--- src/rtl/pc_ir_fetch_unit.sv ---
// pc_ir_fetch_unit: PC/IR owner with a single-word imem prefetch buffer for the multicycle controller.
// Define FETCH_BYPASS_EN to load the IR straight from imem_rdata when a waiting IRWrite meets a fresh ack.
module pc_ir_fetch_unit #(
   parameter int ADDR_W = 32,
   parameter int DATA_W = 32,
   parameter logic [ADDR_W-1:0] RESET_VEC = '0
) (
   input  logic              clk,
   input  logic              reset,
   input  logic              PCWrite,
   input  logic              PCWriteCond,
   input  logic [1:0]        PCSource,
   input  logic              IRWrite,
   input  logic              zero,
   input  logic [ADDR_W-1:0] alu_result,
   input  logic [ADDR_W-1:0] alu_out,
   output logic              imem_req,
   output logic [ADDR_W-1:0] imem_addr,
   input  logic              imem_ack,
   input  logic [DATA_W-1:0] imem_rdata,
   output logic [ADDR_W-1:0] pc,
   output logic [DATA_W-1:0] ir,
   output logic [5:0]        opcode,
   output logic              fetch_stall
);
   typedef enum logic [2:0] {START, REQ, STALE, RETRY, VALID} state_t;
   state_t state, state_nxt;
   logic [ADDR_W-1:0] addr_q, pc_nxt;
   logic [DATA_W-1:0] fetch_buf;
   logic ir_pending, pc_we, buf_valid, want, byp, consume, load_ir;
   assign pc_we     = PCWrite | (PCWriteCond & zero);
   assign buf_valid = state == VALID;
   assign want      = IRWrite | ir_pending;
   assign consume   = want & buf_valid;
`ifdef FETCH_BYPASS_EN
   assign byp = want & (state == REQ) & imem_ack & ~pc_we;
`else
   assign byp = 1'b0;
`endif
   assign load_ir     = consume | byp;
   assign fetch_stall = (ir_pending | (IRWrite & ~buf_valid)) & ~byp;
   assign opcode      = ir[DATA_W-1:DATA_W-6];
   assign pc_nxt = PCSource == 2'b00 ? alu_result :
                   PCSource == 2'b01 ? alu_out :
                   PCSource == 2'b10 ? {pc[ADDR_W-1:26], ir[25:0]} : RESET_VEC;
   always_ff @(posedge clk or negedge reset) begin
      if (!reset) begin
         state      <= START;
         pc         <= RESET_VEC;
         ir         <= '0;
         fetch_buf  <= '0;
         addr_q     <= RESET_VEC;
         ir_pending <= 1'b0;
      end else begin
         state      <= state_nxt;
         ir_pending <= want & ~load_ir & ~pc_we;
         if (pc_we) pc <= pc_nxt;
         if (state == REQ) addr_q <= pc;
         if (state == REQ && imem_ack && !pc_we) fetch_buf <= imem_rdata;
         if (load_ir) ir <= byp ? imem_rdata : fetch_buf;
      end
   end
   // a redirect while waiting keeps the old request alive (STALE) since requests are never withdrawn
   always_comb begin
      state_nxt = state;
      case (state)
         START:   state_nxt = REQ;
         REQ:     state_nxt = imem_ack ? (pc_we ? RETRY : (byp ? REQ : VALID)) : (pc_we ? STALE : REQ);
         STALE:   state_nxt = imem_ack ? REQ : STALE;
         RETRY:   state_nxt = REQ;
         VALID:   state_nxt = (pc_we | consume) ? REQ : VALID;
         default: state_nxt = START;
      endcase
   end
   always_comb begin
      imem_req  = (state == REQ) | (state == STALE);
      imem_addr = state == STALE ? addr_q : pc;
   end
endmodule

--- config.mk ---
export PLATFORM = asap7
export DESIGN_NAME = pc_ir_fetch_unit
export DESIGN_NICKNAME = d
export VERILOG_FILES = /design/src/rtl/pc_ir_fetch_unit.sv
export SDC_FILE = /design/constraint.sdc
export NUM_CORES = 1
export LEC_CHECK = 0
export BUFFER_PORTS_ARGS = -buffer_cell BUFx2_ASAP7_75t_R
export CAP_MARGIN = 20
export CORE_MARGIN = 2
export CORE_UTILIZATION = 58
export CORNER = BC
export CTS_CLUSTER_DIAMETER = 5
export DETAILED_ROUTE_END_ITERATION = 7
export GPL_TIMING_DRIVEN = 0
export PLACE_DENSITY = 0.88
export SETUP_SLACK_MARGIN = 5.0
export SLEW_MARGIN = 5
export SYNTH_ARGS = -nofsm -noshare
export SYNTH_HDL_FRONTEND = slang
export SYNTH_SLANG_ARGS = --single-unit
--- constraint.sdc ---
# times in ps, capacitances in fF
create_clock -name clk -period 320 [get_ports clk]
set_input_delay 80 -clock clk [delete_from_list [all_inputs] [get_ports clk]]
set_output_delay 80 -clock clk [all_outputs]
set_load 10 [all_outputs]
==> reports/metrics.yaml <==
timing:
  rsz0062_at_grt: "no"
  worst_pin_slew_ps: 91.5
  clock_skew_ps: 3.51
  timing.setup.tns_ps: 0
  timing.final.crit_share_pct: 96.2
  setup-violations-final: 0
  fmax_mhz: 3250
  hold_viol: 0
  period_minus_slack_ps: 308
  relSlewSlack_pct: 71.4
  finalMaxSlewViolations: 0
  setup_ws_ps: 12.0
setup_path:
  critPathCaptureType: "primary output"
  setup.worst_path.class: "reg2out"
  r2r_cells: 7
  worstPathArrival_ps: 228
  cp-start-kind: "flip-flop"
  crit_chain: "INVx2 -> AND3x4 -> BUFx6f -> BUFx12f -> NAND2x1 -> OA21x2 -> BUFx3"
  crit_fanout: 10
  cpPeakStageDelay_ps: 45
  cpMaxStageDelayCell: "DFFASRHQNx1"
  cp.required_ps: 240
clocking:
  clockRootBuffer: "BUFx4"
  cts_tree: "built"
  clock_sinks: 132
  cts_buffers: 17
  cts_hold_buf: 0
  cts_max_level: 4
  clk_latency_ps: 61
  cts_max_path_buffers: 2
  path_clk_slew_ps: 11
route:
  vias: 7363
  via_per_inst: 6.63
  top_layer: "M5"
  dr.pass1.iters: 4
  drtIter0Drc: 232
  wl_m2_um: 728
  m3_length_um: 1160
  wl_m4_um: 318
  drt-wirelength-per-cell_um: 2.19
  drc: 0
  drt-total-wl_um: 2440
  ant_nets: 0
min_path:
  hold_class: "in2async"
power_and_ir_drop:
  max-vdd-ir-drop_uv: 7170
  power_density_nw_per_um2: 29600
  power_leakage_nw: 63.4
  power_w: 0.00377
final_layout:
  instances_no_fill: 1110
  area_growth_pct: 32.2
  diodes: 0
  nNetsFinal: 1108
  drive_gt1_share_pct: 45.3
global_routing:
  first_global_vias: 6768
  grt_pass1_wl_um: 3690
  grt_usage_pct: 10.2
  grt_overflow: 0
  grt_max_degree: 53
placement:
  place_congestion: 0.604
  dpl.hpwl_um: 1990
  dp_slack_ps: 37.6
  port_buffers: 207
  place_inst: 1075
floorplanning:
  fp-row-count: 47
  dieArea_sq_um: 285
  core-area_sq_um: 162
  die_y_um: 16.9
  num_io_pins: 209
  die_w_um: 16.9
  start_util_pct: 59.3
logic_synthesis:
  yosysWarnings: 1
  ys_seq_area_share_pct: 51.9
  synthArstFlopShare_pct: 100
  syn_area_sq_um: 96.3
  syn_area_per_cell_sq_um: 0.150
  synthFlopType: "DFFASRHQNx1"
  netlist_instances: 641
  synth_seq_cells: 132
  synth.distinct_cells: 26
status:
  status: "finished clean"
job:
  drv_cap: 0
==> where the power goes <==
| part | internal, W | switching, W | total (W) |
|---|---|---|---|
| Sequential | 0.000981 | 0.000180 | 0.00116 |
| Combinational | 0.000743 | 0.00119 | 0.00193 |
| Clock | 0.000430 | 0.000248 | 0.000678 |
==> flip-flops by register name (all words and copies together) (netlist names) <==
name / flops
ir_pending: 1
fetch_buf: 32
pc: 32
addr_q: 32
state: 3
ir: 32
==> logic make-up after synthesis <==
logic type | synth area share [%]
other | 0.0454
xor gates and xnor gates | 0.166
and+or+nand+nor | 16.2
DFF | 51.9
AOI/OAI and AO/OA | 24.0
buffers and inverters | 7.67
==> final timing paths <==
kind / startpoint / end / slack (ps)
setup / recovery: state[1]$_DFF_PN0_ / imem_addr[13] / 12
hold / removal: reset / addr_q[27]$_DFFE_PN0P_ / 25
setup reg to reg: state[1]$_DFF_PN0_ / ir[24]$_DFFE_PN0P_ / 128
hold reg to reg: pc[30]$_DFFE_PN0P_ / pc[30]$_DFFE_PN0P_ / 39
max in group asynchronous: reset / ir[22]$_DFFE_PN0P_ / 184
min in group clk: imem_rdata[27] / fetch_buf[27]$_DFFE_PN0P_ / 31
==> synth_stat cells, types with 5 or more instances <==
master       count  area [sq um]
AND2x2          17          1.49
AO21x1          45          3.94
AO221x1         11          1.60
AO222x2         16          2.80
AOI21x1          9          1.05
BUFx2           27          1.97
BUFx3           11         0.962
BUFx6f           6         0.875
DFFASRHQNx1    132          50.0
INVx1           67          2.93
NAND2x1        114          9.97
NOR2x1          34          2.97
OA21x2         123          12.6
OAI22x1          5         0.729
==> stage by stage <==
stage	hold WS (ps)	cell area, sq um	util, %
after floorplan	37.3	102	-
after global placement	38.6	120	73.8
after detailed placement	39.0	121	74.2
after CTS	25.9	127	78.1
after global routing	23.7	127	78.5
final	25.0	127	78.5
==> final cells by class <==
class                      instances  area (sq um)
buffer                            48          4.81
timing repair buffer             212          16.6
tie                              132          5.77
clock buffer                      27          4.94
clock inverter                     5         0.423
sequential                       132          50.0
fill                             797          35.0
multi-input combinational        390          39.0
tap                               94          2.74
inverter                          70          3.13
==> repair_timing <==
action,CTS,global route
setup buffers,3,0
endpoints found under the hold margin,0,0
setup endpoints to repair,33,30
gates resized for setup,38,13
==> layout by cell type (no fill, tap or decap), types with 3 or more instances in the layout <==
cell         Yosys  final
NAND2x1        114    114
AO21x1          45     45
AND3x1           4      3
OA21x2         123    123
INVx2            2      3
BUFx12           0      4
BUFx4f           4      9
BUFx2           27    204
OR3x1            4      4
OAI22x1          5      5
INVx1           67     66
DFFASRHQNx1    132    132
BUFx6f           6      8
AO222x2         16     16
AND2x2          17     17
BUFx3           11     39
TIEHIx1          1    132
NOR2x1          34     34
AO221x1         11     11
AOI21x1          9      9
BUFx10           0     16
INVx4            0      4
==> critical path: cells and delay by family, from the launching register on <==
family                 cells  cell delay, ps
buffers and inverters      4              67
AO/OA/AOI/OAI              1              17
AND/OR/NAND/NOR            2              30
flip-flops                 1              45
==> layer usage <==
| metal | track usage, % | up-vias |
|---|---|---|
| M1 | - | 2709 |
| M2 | 20.3 | 3843 |
| M3 | 20.4 | 635 |
| M4 | 4.20 | 176 |
| M5 | 5.64 | 0 |
| M6 | 0 | 0 |
| M7 | 0 | - |
Note: power is estimated with default switching activity, not from simulation.
